<file path="src/rtl/mem_arb_pkg.sv">
// Shared types and default widths for the two-port memory arbiter.
package mem_arb_pkg;

  localparam int DEFAULT_DATA_W = 16;
  localparam int DEFAULT_ADDR_W = 12;

  typedef enum logic {
    PORT_A = 1'b0,
    PORT_B = 1'b1
  } port_t;

  typedef enum logic {
    ST_IDLE  = 1'b0,
    ST_SERVE = 1'b1
  } state_t;

endpackage

</file>
<file path="src/rtl/mem_arb_if.sv">
// Requester handshakes plus the memory-side bus shared by both ports.
interface mem_arb_if #(
  parameter int DATA_W = mem_arb_pkg::DEFAULT_DATA_W,
  parameter int ADDR_W = mem_arb_pkg::DEFAULT_ADDR_W
);

  logic              req_a;
  logic              we_a;
  logic [ADDR_W-1:0] addr_a;
  logic [DATA_W-1:0] wdata_a;
  logic              ack_a;
  logic [DATA_W-1:0] rdata_a;

  logic              req_b;
  logic              we_b;
  logic [ADDR_W-1:0] addr_b;
  logic [DATA_W-1:0] wdata_b;
  logic              ack_b;
  logic [DATA_W-1:0] rdata_b;

  logic [ADDR_W-1:0] mem_addr;
  logic [DATA_W-1:0] mem_wdata;
  logic              mem_we;
  logic [DATA_W-1:0] mem_rdata;

  // Master is the environment: both requesters and the memory array.
  modport master (
    output req_a, we_a, addr_a, wdata_a,
    output req_b, we_b, addr_b, wdata_b,
    output mem_rdata,
    input  ack_a, rdata_a, ack_b, rdata_b,
    input  mem_addr, mem_wdata, mem_we
  );

  modport slave (
    input  req_a, we_a, addr_a, wdata_a,
    input  req_b, we_b, addr_b, wdata_b,
    input  mem_rdata,
    output ack_a, rdata_a, ack_b, rdata_b,
    output mem_addr, mem_wdata, mem_we
  );

endinterface

</file>
<file path="src/rtl/rr_arbiter2.sv">
// Combinational two-way round-robin pick: on a tie the port that was not
// served last wins.
module rr_arbiter2
  import mem_arb_pkg::*;
(
  input  logic [1:0] eligible,
  input  port_t      last,
  output logic       valid,
  output port_t      winner
);

  always_comb begin
    valid  = |eligible;
    winner = PORT_A;
    if (eligible == 2'b11) begin
      winner = (last == PORT_A) ? PORT_B : PORT_A;
    end else if (eligible[1]) begin
      winner = PORT_B;
    end
  end

endmodule

</file>
<file path="src/rtl/mem_port_arbiter.sv">
// Shares one memory between two level-request ports, one access per cycle,
// with registered memory drive and registered read data / ack pulses.
module mem_port_arbiter
  import mem_arb_pkg::*;
#(
  parameter int DATA_W = DEFAULT_DATA_W,
  parameter int ADDR_W = DEFAULT_ADDR_W
) (
  input  logic     clk,
  input  logic     rst_n,
  mem_arb_if.slave bus
);

  state_t            state;
  port_t             cur;
  port_t             last;
  logic              ack_a;
  logic              ack_b;
  logic [DATA_W-1:0] rdata_a;
  logic [DATA_W-1:0] rdata_b;
  logic [ADDR_W-1:0] mem_addr;
  logic [DATA_W-1:0] mem_wdata;
  logic              mem_we;

  logic [1:0]        eligible;
  logic              win_valid;
  port_t             win_port;

  // The port currently being served sits out one decision, which is what
  // forces the bubble between back-to-back accesses from a lone requester.
  always_comb begin
    eligible = {bus.req_b, bus.req_a};
    if (state == ST_SERVE) begin
      if (cur == PORT_A) eligible[0] = 1'b0;
      else               eligible[1] = 1'b0;
    end
  end

  rr_arbiter2 u_rr (
    .eligible (eligible),
    .last     (last),
    .valid    (win_valid),
    .winner   (win_port)
  );

  // Captured request fields live directly in the mem_* registers.
  always_ff @(posedge clk or negedge rst_n) begin
    if (!rst_n) begin
      state     <= ST_IDLE;
      cur       <= PORT_A;
      last      <= PORT_B;
      ack_a     <= 1'b0;
      ack_b     <= 1'b0;
      rdata_a   <= '0;
      rdata_b   <= '0;
      mem_addr  <= '0;
      mem_wdata <= '0;
      mem_we    <= 1'b0;
    end else begin
      ack_a <= 1'b0;
      ack_b <= 1'b0;
      if (state == ST_SERVE) begin
        if (cur == PORT_A) begin
          ack_a <= 1'b1;
          if (!mem_we) rdata_a <= bus.mem_rdata;
        end else begin
          ack_b <= 1'b1;
          if (!mem_we) rdata_b <= bus.mem_rdata;
        end
      end

      if (win_valid) begin
        state <= ST_SERVE;
        cur   <= win_port;
        last  <= win_port;
        if (win_port == PORT_A) begin
          mem_we    <= bus.we_a;
          mem_addr  <= bus.addr_a;
          mem_wdata <= bus.wdata_a;
        end else begin
          mem_we    <= bus.we_b;
          mem_addr  <= bus.addr_b;
          mem_wdata <= bus.wdata_b;
        end
      end else begin
        state  <= ST_IDLE;
        mem_we <= 1'b0;
      end
    end
  end

  assign bus.ack_a     = ack_a;
  assign bus.ack_b     = ack_b;
  assign bus.rdata_a   = rdata_a;
  assign bus.rdata_b   = rdata_b;
  assign bus.mem_addr  = mem_addr;
  assign bus.mem_wdata = mem_wdata;
  assign bus.mem_we    = mem_we;

endmodule

</file>
<file path="src/flat_wrapper.sv">
// flat-port wrapper written by rule: the top's interface ports become plain ports
module mem_port_arbiter_flat import mem_arb_pkg::*;
#(
  parameter int DATA_W = DEFAULT_DATA_W,
  parameter int ADDR_W = DEFAULT_ADDR_W
)
  (clk, rst_n, bus_req_a, bus_we_a, bus_addr_a, bus_wdata_a, bus_req_b, bus_we_b, bus_addr_b, bus_wdata_b, bus_mem_rdata, bus_ack_a, bus_rdata_a, bus_ack_b, bus_rdata_b, bus_mem_addr, bus_mem_wdata, bus_mem_we);
  mem_arb_if #(.DATA_W(DATA_W), .ADDR_W(ADDR_W)) bus_i ();
  input  logic clk;
  input  logic rst_n;
  input wire logic [$bits(bus_i.req_a)-1:0] bus_req_a;
  input wire logic [$bits(bus_i.we_a)-1:0] bus_we_a;
  input wire logic [$bits(bus_i.addr_a)-1:0] bus_addr_a;
  input wire logic [$bits(bus_i.wdata_a)-1:0] bus_wdata_a;
  input wire logic [$bits(bus_i.req_b)-1:0] bus_req_b;
  input wire logic [$bits(bus_i.we_b)-1:0] bus_we_b;
  input wire logic [$bits(bus_i.addr_b)-1:0] bus_addr_b;
  input wire logic [$bits(bus_i.wdata_b)-1:0] bus_wdata_b;
  input wire logic [$bits(bus_i.mem_rdata)-1:0] bus_mem_rdata;
  output wire logic [$bits(bus_i.ack_a)-1:0] bus_ack_a;
  output wire logic [$bits(bus_i.rdata_a)-1:0] bus_rdata_a;
  output wire logic [$bits(bus_i.ack_b)-1:0] bus_ack_b;
  output wire logic [$bits(bus_i.rdata_b)-1:0] bus_rdata_b;
  output wire logic [$bits(bus_i.mem_addr)-1:0] bus_mem_addr;
  output wire logic [$bits(bus_i.mem_wdata)-1:0] bus_mem_wdata;
  output wire logic [$bits(bus_i.mem_we)-1:0] bus_mem_we;
  assign bus_i.req_a = bus_req_a;
  assign bus_i.we_a = bus_we_a;
  assign bus_i.addr_a = bus_addr_a;
  assign bus_i.wdata_a = bus_wdata_a;
  assign bus_i.req_b = bus_req_b;
  assign bus_i.we_b = bus_we_b;
  assign bus_i.addr_b = bus_addr_b;
  assign bus_i.wdata_b = bus_wdata_b;
  assign bus_i.mem_rdata = bus_mem_rdata;
  assign bus_ack_a = bus_i.ack_a;
  assign bus_rdata_a = bus_i.rdata_a;
  assign bus_ack_b = bus_i.ack_b;
  assign bus_rdata_b = bus_i.rdata_b;
  assign bus_mem_addr = bus_i.mem_addr;
  assign bus_mem_wdata = bus_i.mem_wdata;
  assign bus_mem_we = bus_i.mem_we;
  mem_port_arbiter #(.DATA_W(DATA_W), .ADDR_W(ADDR_W)) u_core (.clk(clk), .rst_n(rst_n), .bus(bus_i));
endmodule
</file>
<file path="config.mk">
export PLATFORM = asap7
export DESIGN_NAME = mem_port_arbiter_flat
export DESIGN_NICKNAME = d
export VERILOG_FILES = /design/src/rtl/mem_arb_pkg.sv /design/src/rtl/mem_arb_if.sv /design/src/rtl/rr_arbiter2.sv /design/src/rtl/mem_port_arbiter.sv /design/src/flat_wrapper.sv
export SDC_FILE = /design/constraint.sdc
export NUM_CORES = 1
export LEC_CHECK = 0
export BUFFER_PORTS_ARGS = -buffer_cell BUFx2_ASAP7_75t_R
export CAP_MARGIN = 5
export CORE_MARGIN = 1
export CORE_UTILIZATION = 50
export CORNER = BC
export CTS_BUF_LIST = BUFx8_ASAP7_75t_R
export DETAILED_ROUTE_END_ITERATION = 8
export PLACE_DENSITY = 0.86
export SYNTH_ARGS = -nofsm -noshare
export SYNTH_HDL_FRONTEND = slang
export SYNTH_SLANG_ARGS = --single-unit
</file>
<file path="constraint.sdc">
# times in ps, capacitances in fF
create_clock -name clk -period 190 [get_ports clk]
set_clock_uncertainty 10 [all_clocks]
set_input_delay 57 -clock clk [delete_from_list [all_inputs] [get_ports clk]]
set_output_delay 57 -clock clk [all_outputs]
set_load 1 [all_outputs]
</file>
# Word-level counts from Yosys, hierarchy flattened
# Cells that the tools add are included.
# W data, S select, Z words.
# totals
input_bits	78
elab_cells	31
output_inout_bits	63
regBits	66
# classes
n_mux	15
n_eq_ne	1
bitwise	2
n_reduce_logical	3
# ops
cell	n
$mux W16	1
$mux W1	12
$mux W12	1
$reduce_and A3 Y1	2
$eq A2 B2 Y1 const B	1
$mux W2	1
$not A1 Y1	2
$reduce_or A2 Y1	1

# Logic depth before layout (Yosys ltp)
# Gate-level depths: netlist of the first run.
# depth
word_depth	6
ltp_mapped	6

# Cells and area by module
# From an unflattened synthesis of the first run, not the netlist that was laid out.
# hier_totals
hier_cells	349
hier_area_um2	47.677
# modules_own_cells
module	area_per_inst_um2	cells_each	n_inst	seq_area_each_um2
mem_port_arbiter	47.414	346	1	25.019
rr_arbiter2	0.262	3	1	0.000

# Least setup slack after synthesis of the first run
# OpenSTA, ideal clock, no wires.
# synth_path
path_kind	register to register
from	register u_core.cur
to	register u_core.mem_addr[0], in the netlist u_core.bus.mem_addr[0]
arrival_ps	153.6
synth_period_minus_slack_ps	169.5
required_ps	174.1
path_buffers	1
path_slack_ps	20.5
stages_incl_launch_ff	6
cell_sequence	DFFASRHQNx1 -> OR2x2 -> OA21x2 -> OAI22x1 -> BUFx2 -> AO222x2
# synth_between
elab_chain_cells	5
# synth_rtl
item	line	rtl
start, declared	mem_port_arbiter.sv:15	port_t cur;
start signal, assigned	mem_port_arbiter.sv:74	cur <= win_port;
$mux W1	mem_port_arbiter.sv:34	if (cur == PORT_A) eligible[0] = 1'b0;
$mux W2 *	mem_port_arbiter.sv:33	if (state == ST_SERVE) begin
$eq A2 B2 Y1 / $mux W1 (equally long branches)	rr_arbiter2.sv:15, rr_arbiter2.sv:17	
$mux W1	rr_arbiter2.sv:15	if (eligible == 2'b11) begin
$mux W12	mem_port_arbiter.sv:76	if (win_port == PORT_A) begin
end signal, assigned	mem_port_arbiter.sv:78	mem_addr <= bus.addr_a;
end signal, assigned	mem_port_arbiter.sv:82	mem_addr <= bus.addr_b;
end, declared	mem_port_arbiter.sv:21	logic [ADDR_W-1:0] mem_addr;
# Mark *: on every way between the ends. The rest lies on a longest branch, timed or not.
# A chain may end at the register's enable or synchronous reset.

# Worst setup path after layout of the first run
# layout_path
from	register u_core.state
to	register u_core.mem_we, in the netlist u_core.bus.mem_we
# layout_between
elab_chain_cells	5
# layout_rtl
item	line	rtl
start, declared	mem_port_arbiter.sv:14	state_t state;
start signal, assigned	mem_port_arbiter.sv:49	state <= ST_IDLE;
start signal, assigned	mem_port_arbiter.sv:73	state <= ST_SERVE;
start signal, assigned	mem_port_arbiter.sv:86	state <= ST_IDLE;
$mux W2 *	mem_port_arbiter.sv:33	
$eq A2 B2 Y1 / $mux W1 (equally long branches)	rr_arbiter2.sv:15, rr_arbiter2.sv:17	
$mux W1	rr_arbiter2.sv:15	
$mux W1	mem_port_arbiter.sv:76	
$mux W1 *	mem_port_arbiter.sv:72	if (win_valid) begin
end signal, assigned	mem_port_arbiter.sv:77	mem_we <= bus.we_a;
end signal, assigned	mem_port_arbiter.sv:81	mem_we <= bus.we_b;
end, declared	mem_port_arbiter.sv:23	logic mem_we;
# Marks and branches as above.

==> results by group, run 1 <==
Status
  – Outcome: finished clean

Drt
  – Drt initial violations: 98
  – WL/cell: 1.66 µm
  – Drt first pass iters: 3
  – Vias: 3290
  – Residual DRC: 0
  – Routed WL: 906 µm
  – Via/cell ratio: 6.01
  – ANT nets after route: 0

Clocking
  – Post-CTS Setup Bufs: 0
  – Clock slew seen by the registers of the worst setup and hold paths: 12 ps
  – CTS tree: built
  – Cts hold-fix bufs: 0
  – CTS max path bufs: 2
  – Clock root buffer master: BUFx8
  – Clock sinks: 66
  – PostCTS Resize Cnt: 0
  – Worst-Skew Late Latency: 39 ps
  – Max H-tree Level: 3
  – Number of CTS-inserted buffers: 9

Place
  – Placed Area: 57.0 µm²
  – DP HPWL: 710 µm
  – GP Congestion: 0.547
  – # port buffers: 140
  – Pre-CTS setup slack: 1.60 ps
  – Number of placed instances, taps included: 531

Synthesis
  – Largest cells by area after synthesis: DFFASRHQNx1 (60%), AO222x2 (11%), INVx1 (7.2%), AO21x1 (6.9%), NOR2x1 (6.9%)
  – Leading area contributor after synthesis: DFFASRHQNx1
  – Register bit count reported by yosys: 66
  – Post-synth top area share: 59.5%
  – Syn Std Cell Area: 42.0 µm²
  – Most numerous cell in the Yosys netlist: INVx1
  – Avg Inst Size Synth: 0.159 µm²
  – Sequential share of the synthesized area: 59.5%
  – Synth unique cells: 21
  – Synth Warn #: 1
  – Async SR Flop Fraction: 100%
  – Top FF cell, synth: DFFASRHQNx1
  – Mapped Cells: 264
  – Commonest cells in the netlist: INVx1 (69), DFFASRHQNx1 (66), AO21x1 (33), NOR2x1 (33), AO222x2 (27)

STA
  – Worst-Margin Slew: 73.0 ps
  – Final setup margin: 5.40 ps
  – Final slew viol count: 0
  – Endpoints failing hold: 0
  – Setup TNS: 0 ps
  – Final Setup Violations: 0
  – Worst hold margin: 15.4 ps
  – Final Critical Period: 185 ps
  – Final worst-path cycle share: 97.2%
  – Max-slew headroom: 77.2%
  – RSZ-0062 raised after global routing: no
  – Max Clk Rate: 5420 MHz

Layout
  – # diodes: 0
  – Final instance area: 59.2 µm²
  – Fin cells: 547
  – Area delta synth->final: 40.7%
  – Total area of sequential cells: 25.0 µm²
  – Area occupied by multi-input gates: 12.5 µm²
  – Fill cells: 404
  – Share of cells above drive strength 1: 42.4%
  – Final #Nets: 554

Job
  – Max-Cap Viols: 0

Power
  – Net Sw Frac: 32.2%
  – Peak supply drop: 0.0102 V
  – Leakage: 24.5 nW
  – Sequential Power Share: 40.8%
  – Gate power share: 39.4%
  – Clock power frac: 19.8%
  – P_int: 1.52 mW
  – PD cells: 38000 nW/µm²
  – Psw: 0.725 mW

Global route
  – Vias in the first global route: 3327
  – Grt total ovfl: 0
  – Total global-route track usage: 9.17%
  – Pin count of the biggest net entering global routing: 33
  – Global-route wire length before repair: 1490 µm

Die
  – Std-Cell Rows: 33
  – Die extent in x: 11.2 µm
  – Core footprint: 81.3 µm²
  – Die outline height: 11.2 µm
  – Die area: 125 µm²
  – Starting Density: 51.7%
  – I/O pin count: 141

Setup path
  – Crit path max fanout: 11
  – Worst Setup SP: u_core.state
  – CP Capture Type: flip-flop
  – Crit start category: flip-flop
  – WP data arrival: 199 ps
  – Critical path data required time: 205 ps
  – Crit Path Category: flip-flop to flip-flop
  – Reg2reg start: u_core.state

Hold path
  – Worst min path class: input port to async pin
[per-layer routing]
metal	up-vias	track usage (%)	wire (µm)
M4	68	5.45	137
M5	0	4.01	59
M2	1736	18.2	295
M3	263	17.8	412
M7	-	0	0
M1	1223	-	-
M6	0	0	0
[final timing paths]
path | end | slack (ps) | cells after the start
setup / recovery | u_core.bus.mem_we | 5 | 5
hold / removal | u_core.bus.mem_wdata[9] | 15 | 1
setup reg to reg | u_core.bus.mem_we | 5 | 5
hold reg to reg | u_core.bus.mem_wdata[7] | 42 | 2
max in group asynchronous | u_core.bus.mem_addr[2] | 99 | 2
min in group clk | u_core.bus.rdata_a[6] | 22 | 2
[per-stage QoR]
stage               utilization [%]  total power, mW
global placement               70.1             1.80
detailed placement             70.1             1.82
CTS                            72.8             2.26
global route                   72.8             2.33
floorplan                         -             1.48
finish                         72.8             2.25
[worst max-delay path, stage by stage, from the launching register on]
cell and delay [ps]:
DFFASRHQNx1 64, OA21x2 28, OA21x2 15, BUFx3 21, OR2x2 20, AOI21x1 9
[final cells by class]
| class | count | share of cell area [%] |
|---|---|---|
| tie | 66 | 4.88 |
| clock inverter | 6 | 0.665 |
| tap | 66 | 3.25 |
| sequential | 66 | 42.3 |
| clock buffer | 10 | 2.96 |
| inverter | 70 | 5.25 |
| multi-input combinational | 112 | 21.1 |
| timing repair buffer | 151 | 19.6 |
[cells in the final DEF, fill, tap and decap left out]
cell         instances
OR2x2                3
NAND2x1              2
AND3x1               3
BUFx3                4
AO21x1              33
DFFASRHQNx1         66
INVx3                4
AND2x2               1
NOR2x1              33
OA21x2               4
INVx2                1
TIEHIx1             66
NOR3x1               1
AO221x1              1
AOI21x1              1
AO21x2               1
INVx1               70
INVx4                1
NOR2x2               1
AO222x2             27
BUFx2              140
BUFx6f               7
OAI22x1              1
BUFx8               10
[power by group through the flow]
stage	Clock [mW]	Combinational, mW	Sequential [mW]
after global routing	0.464	0.934	0.929
after CTS	0.448	0.894	0.919
after detailed placement	0	0.890	0.927
after floorplan	0	0.575	0.908
after global placement	0	0.878	0.923
final	0.446	0.886	0.918
[cells by family after synthesis]
group | share of synthesized area [%]
AOI/OAI and AO/OA | 20.3
buffers and inverters | 10.6
DFF | 59.5
other | 0.104
and+or+nand+nor | 9.47
[sequential cells by signal (all words and copies together) (netlist names)]
signal / count
u_core.bus.ack_a: 1
u_core.state: 1
u_core.bus.mem_addr: 12
u_core.cur: 1
u_core.bus.mem_we: 1
u_core.bus.rdata_a: 16
u_core.bus.ack_b: 1
u_core.last: 1
u_core.bus.mem_wdata: 16
u_core.bus.rdata_b: 16
Note: power is estimated with default switching activity, not from simulation.
==> run 2: changes to the inputs <==
--- a/config.mk
+++ b/config.mk
@@ -13,6 +13,7 @@
 export CTS_BUF_LIST = BUFx8_ASAP7_75t_R
 export DETAILED_ROUTE_END_ITERATION = 8
 export PLACE_DENSITY = 0.86
+export SKIP_CTS_REPAIR_TIMING = 1
 export SYNTH_ARGS = -nofsm -noshare
 export SYNTH_HDL_FRONTEND = slang
 export SYNTH_SLANG_ARGS = --single-unit
==> constraint.sdc (replaced) <==
# times in ps, capacitances in fF
create_clock -name clk -period 190 [get_ports clk]
set_clock_uncertainty 10 [all_clocks]
set_input_delay 19 -clock clk [delete_from_list [all_inputs] [get_ports clk]]
set_output_delay 19 -clock clk [all_outputs]
set_load 1 [all_outputs]
==> run 2 against run 1 <==
Against the previous run: the flow now finishes with violations (negative hold slack); final area up 13%; sequential power hardly changed; global-route usage shrank 0.11 points; cell count up 20%; via count increased by 18%; non-clock buffer count increased by 107; combinational power grew 7.3%; critical path type unchanged; largest power group is now combinational cells.
==> results by group, run 2 (same netlist as run 1, synthesis figures left out) <==
Drt
  – ANT nets after route: 0 (unchanged)
  – M4 Wirelength: 172 µm (+26%)
  – Drt initial violations: 147 (+50%)
  – Vias: 3874 (+18%)
  – Routed WL: 1150 µm (+26%)
  – Via/cell ratio: 5.92 (-1.5%)
  – Drt first pass iters: 4 (+1)
  – WL/cell: 1.75 µm (+5.7%)
  – M3 Wirelength: 577 µm (+40%)
  – DRT M2 WL: 334 µm (+13%)
  – Top Layer Used: M5
  – Residual DRC: 0 (unchanged)

Layout
  – # diodes: 0 (unchanged)
  – Area delta synth->final: 59.0%
  – Final #Nets: 661 (+19%)
  – Share of cells above drive strength 1: 52.9% (+10 points)
  – Most common cell after layout, fill and taps aside: BUFx2
  – Post-layout util: 82.2% (+9.5 points)
  – Commonest cells after routing, fill and taps aside: BUFx2 (250), INVx1 (70), DFFASRHQNx1 (66), TIEHIx1 (66)
  – Regs by FF count: u_core.bus.mem_wdata (16), u_core.bus.rdata_a (16), u_core.bus.rdata_b (16)

Setup path
  – Crit start category: flip-flop
  – Slowest stage cell, crit path: AO222x2
  – Critical path data required time: 213 ps (+9 ps)
  – R2R Setup Slk: 3 ps (-3 ps)
  – WP data arrival: 211 ps (+12 ps)
  – CP Capture Type: flip-flop
  – CP max stage delay: 43 ps (-21 ps)
  – Crit Path Category: flip-flop to flip-flop
  – Worst Setup SP: u_core.state
  – Reg2reg end: u_core.bus.mem_addr[8]
  – Reg2Reg Depth: 5 (unchanged)
  – Reg2reg start: u_core.state
  – Crit path max fanout: 27 (+16)
  – Critical path cell sequence: BUFx6f > INVx4 > AO21x2 > NOR2x2 > AO222x2

Place
  – Pre-CTS setup slack: 0.130 ps (-1.47 ps)
  – DP HPWL: 717 µm (+0.90%)
  – GP Congestion: 0.571 (+4.4%)
  – # port buffers: 140 (unchanged)

STA
  – Worst hold margin: -12.3 ps (-27.6 ps)
  – Endpoints failing hold: 20 (+20)
  – Final Critical Period: 187 ps (+2.83 ps)
  – RSZ-0062 raised after global routing: no
  – Final Setup Violations: 0 (unchanged)
  – Final worst-path cycle share: 98.6% (+1.5 points)
  – Worst-Margin Slew: 76.2 ps (+3.19 ps)
  – Final setup margin: 2.57 ps (-2.83 ps)
  – Max Clk Rate: 5340 MHz (-1.5%)
  – Final slew viol count: 0 (unchanged)
  – Max-slew headroom: 76.2% (-1.0 points)

Die
  – Starting Density: 51.7% (unchanged)
  – Core footprint: 81.3 µm² (unchanged)
  – I/O pin count: 141 (unchanged)
  – Die area: 125 µm² (unchanged)
  – Die outline height: 11.2 µm (unchanged)
  – Std-Cell Rows: 33 (unchanged)
  – Die extent in x: 11.2 µm (unchanged)

Hold path
  – Hold Path Depth: 2
  – Worst min path class: input port to flip-flop
  – Worst hold path startpoint: bus_addr_b[7]
  – Worst Hold End: u_core.bus.mem_addr[7]

Clocking
  – CTS max path bufs: 2 (unchanged)
  – Max H-tree Level: 3 (unchanged)
  – Clock slew seen by the registers of the worst setup and hold paths: 11 ps (about the same)
  – Clock sinks: 66 (unchanged)
  – Number of CTS-inserted buffers: 9 (unchanged)
  – Worst-Skew Late Latency: 39 ps (about the same)
  – CTS tree: built
  – Clock root buffer master: BUFx8

Power
  – PD cells: 34600 nW/µm² (-9.0%)
  – Peak supply drop: 0.00897 V (-12%)
  – Leakage: 29.0 nW (+18%)
  – Post-layout total power: 2.31 mW (+2.9%)

Global route
  – Vias in the first global route: 3224 (-3.1%)
  – Total global-route track usage: 9.06% (-0.11 points)
  – Pin count of the biggest net entering global routing: 33 (unchanged)
  – Global-route wire length before repair: 1470 µm (-1.5%)
  – Grt total ovfl: 0 (unchanged)

Status
  – Failing checks: negative hold slack
  – Outcome: finished with violations

Job
  – Max-Cap Viols: 0 (unchanged)
-- run 2: cell type report --
class                           count  area, µm²
Fill cell                         312       14.4
Clock buffer                       10       1.75
Tap cell                           66       1.92
Timing Repair Buffer              258       19.3
Inverter                           70       3.11
Tie cell                           66       2.89
Sequential cell                    66       25.0
Clock inverter                      6      0.394
Multi-Input combinational cell    112       12.5
-- run 2: stage by stage --
stage / setup TNS [ps] / instance area, µm² / instances
floorplan: 0 / 44.9 / 329
global placement: 0 / 56.6 / 527
detailed placement: 0 / 56.6 / 527
CTS: -15.6 / 58.7 / 543
global route: 0 / 66.9 / 654
finish: 0 / 66.9 / 654
-- run 2: metal layers --
metal  GRT usage, %  vias up
M3             18.1      355
M4             5.68       75
M6                0        0
M2             17.5     2007
M5             3.57        0
M7                0        -
M1                -     1437
-- run 2: worst max-delay path, delay by kind of cell, from the launching register on --
family / cells / cell delay (ps)
AOI/OAI and AO/OA: 2 / 64
DFF: 1 / 42
buffers and inverters: 2 / 25
and+or+nand+nor: 1 / 32
-- run 2: power by group --
part,switching (mW),internal [mW]
combinational,0.428,0.523
clock,0.197,0.249
sequential,0.130,0.787
total,0.756,1.56
-- run 2: worst max path at each step --
stage,depth (start not counted),end
floorplan,5,u_core.bus.mem_addr[0]
global placement,4,u_core.bus.mem_wdata[9]
detailed placement,4,u_core.bus.mem_addr[6]
CTS,4,u_core.bus.mem_wdata[9]
global route,6,u_core.bus.mem_wdata[7]
finish,5,u_core.bus.mem_addr[8]
==> run 3: changes to the inputs <==
--- a/config.mk
+++ b/config.mk
@@ -12,7 +12,7 @@
 export CORNER = BC
 export CTS_BUF_LIST = BUFx8_ASAP7_75t_R
 export DETAILED_ROUTE_END_ITERATION = 8
-export PLACE_DENSITY = 0.86
+export PLACE_DENSITY = 0.94
 export SKIP_CTS_REPAIR_TIMING = 1
 export SYNTH_ARGS = -nofsm -noshare
 export SYNTH_HDL_FRONTEND = slang
==> run 3 against run 2 <==
Against the previous run: the flow still finishes with violations (negative hold slack); utilization rose by 0.072 points; wire length rose by 8.8%; total power rose by 0.97%; die area did not move; worst hold slack got worse by 0.69 ps; combinational power rose by 0.7%; clock power rose by 2%; first-iteration DRC count fell by 12%; cell count rose by 0.15%; highest routed layer unchanged; final area barely moved; worst setup slack got worse by 0.26 ps; sequential power rose by 0.4%.
==> results by group, run 3 (same netlist as run 1, synthesis figures left out) <==
Layout
  – Most common cell after layout, fill and taps aside: BUFx2
  – # diodes: 0 (unchanged)
  – Fill cells: 290 (-7.1%)
  – Final #Nets: 662 (+0.15%)
  – Regs by FF count: u_core.bus.mem_wdata (16), u_core.bus.rdata_a (16), u_core.bus.rdata_b (16)
  – Post-layout util: 82.3% (about the same)
  – Area delta synth->final: 59.2% (about the same)
  – Commonest cells after routing, fill and taps aside: BUFx2 (251), INVx1 (72), DFFASRHQNx1 (66), TIEHIx1 (66)
  – Share of cells above drive strength 1: 52.6% (-0.26 points)

Setup path
  – Crit start category: flip-flop
  – CP Capture Type: flip-flop
  – Critical path data required time: 214 ps (about the same)
  – Crit Path Category: flip-flop to flip-flop
  – Crit path max fanout: 27 (unchanged)
  – WP data arrival: 212 ps (about the same)

Die
  – Starting Density: 51.7% (unchanged)
  – I/O pin count: 141 (unchanged)
  – Die outline height: 11.2 µm (unchanged)
  – Std-Cell Rows: 33 (unchanged)
  – Die extent in x: 11.2 µm (unchanged)
  – Core footprint: 81.3 µm² (unchanged)
  – Die area: 125 µm² (unchanged)

Drt
  – ANT nets after route: 0 (unchanged)
  – Vias: 3950 (+2.0%)
  – WL/cell: 1.90 µm (+8.7%)
  – Via/cell ratio: 6.03 (+1.8%)
  – Drt initial violations: 130 (-12%)
  – Routed WL: 1250 µm (+8.8%)
  – Drt first pass iters: 4 (unchanged)
  – Residual DRC: 0 (unchanged)

Place
  – # port buffers: 140 (unchanged)
  – GP Congestion: 0.550 (-3.7%)
  – Pre-CTS setup slack: 6.74 ps (+6.61 ps)
  – DP HPWL: 756 µm (+5.5%)

Clocking
  – Clock slew seen by the registers of the worst setup and hold paths: 11 ps (about the same)
  – Number of CTS-inserted buffers: 9 (unchanged)
  – CTS tree: built
  – Clock root buffer master: BUFx8
  – Worst-Skew Late Latency: 39 ps (about the same)
  – CTS max path bufs: 2 (unchanged)
  – Max H-tree Level: 3 (unchanged)
  – Clock sinks: 66 (unchanged)

Global route
  – Vias in the first global route: 3289 (+2.0%)
  – Pin count of the biggest net entering global routing: 33 (unchanged)
  – Global-route wire length before repair: 1510 µm (+2.9%)
  – Total global-route track usage: 9.46% (+0.40 points)
  – Grt total ovfl: 0 (unchanged)

STA
  – Final Setup Violations: 0 (unchanged)
  – Max-slew headroom: 75.8% (-0.45 points)
  – Final setup margin: 2.31 ps (-0.259 ps)
  – Worst hold margin: -12.9 ps (-0.687 ps)
  – Final worst-path cycle share: 98.8% (+0.14 points)
  – Worst-Margin Slew: 77.6 ps (+1.43 ps)
  – Endpoints failing hold: 21 (+5.0%)
  – Final Critical Period: 188 ps (+0.259 ps)
  – Setup TNS: 0 ps (unchanged)
  – Max Clk Rate: 5330 MHz (-0.14%)
  – Final slew viol count: 0 (unchanged)

Hold path
  – Worst min path class: input port to flip-flop

Job
  – Max-Cap Viols: 0 (unchanged)

Status
  – Outcome: finished with violations
  – Failing checks: negative hold slack

Power
  – PD cells: 34900 nW/µm² (+0.89%)
  – Peak supply drop: 0.0107 V (+19%)
  – Leakage: 29.0 nW (about the same)
[run 3: critical path, stage by stage (launching register included)]
cell	delay, ps
DFFASRHQNx1	55
INVx4	11
AO21x2	22
NOR2x2	32
AO222x2	44
[run 3: area by class of cell]
cell class                      count  area (µm²)  area share, %
Tie cell                           66        2.89           4.31
Tap cell                           66        1.92           2.88
Multi-Input combinational cell    112        12.5           18.7
Sequential cell                    66        25.0           37.4
Clock buffer                       11        1.92           2.88
Timing Repair Buffer              259        19.3           28.8
Inverter                           70        3.11           4.64
Clock inverter                      5       0.262          0.392
[run 3: through the flow]
stage	hold slack, ps	area, µm²	power [mW]	cells
6_report	-12.9	66.9	2.34	655
5_1_grt	-13.6	66.9	2.40	655
4_1_cts	-20.2	58.7	2.26	543
3_5_place_dp	20.7	56.5	1.81	527
3_3_place_gp	19.7	56.5	1.79	527
2_1_floorplan	-16.8	44.9	1.48	329
[run 3: where the power goes]
group          internal (mW)  leakage, nW  switching, mW
registers              0.787         7.62          0.135
logic                  0.520         19.6          0.438
clock network          0.268         1.80          0.189
total                   1.57         29.0          0.762
[run 3: final timing paths]
check                                    start                       to  slack (ps)  depth (start not counted)
min in group asynchronous                rst_n              u_core.last           2                          4
worst max register to register    u_core.state  u_core.bus.mem_wdata[4]           2                          4
worst min register to register      u_core.cur         u_core.bus.ack_b          43                          1
max in group asynchronous                rst_n    u_core.bus.rdata_a[5]         120                          5
worst min-delay path            bus_wdata_b[0]  u_core.bus.mem_wdata[0]         -13                          2
worst max-delay path              u_core.state  u_core.bus.mem_wdata[4]           2                          4
[run 3: layer usage]
metal | global-route usage [%] | vias to the layer above | wire (µm)
M6 | 0 | 0 | 0
M3 | 18.9 | 426 | 646
M1 | - | 1439 | -
M5 | 3.74 | 0 | 43
M4 | 5.88 | 67 | 205
M2 | 18.3 | 2018 | 351
M7 | 0 | - | 0
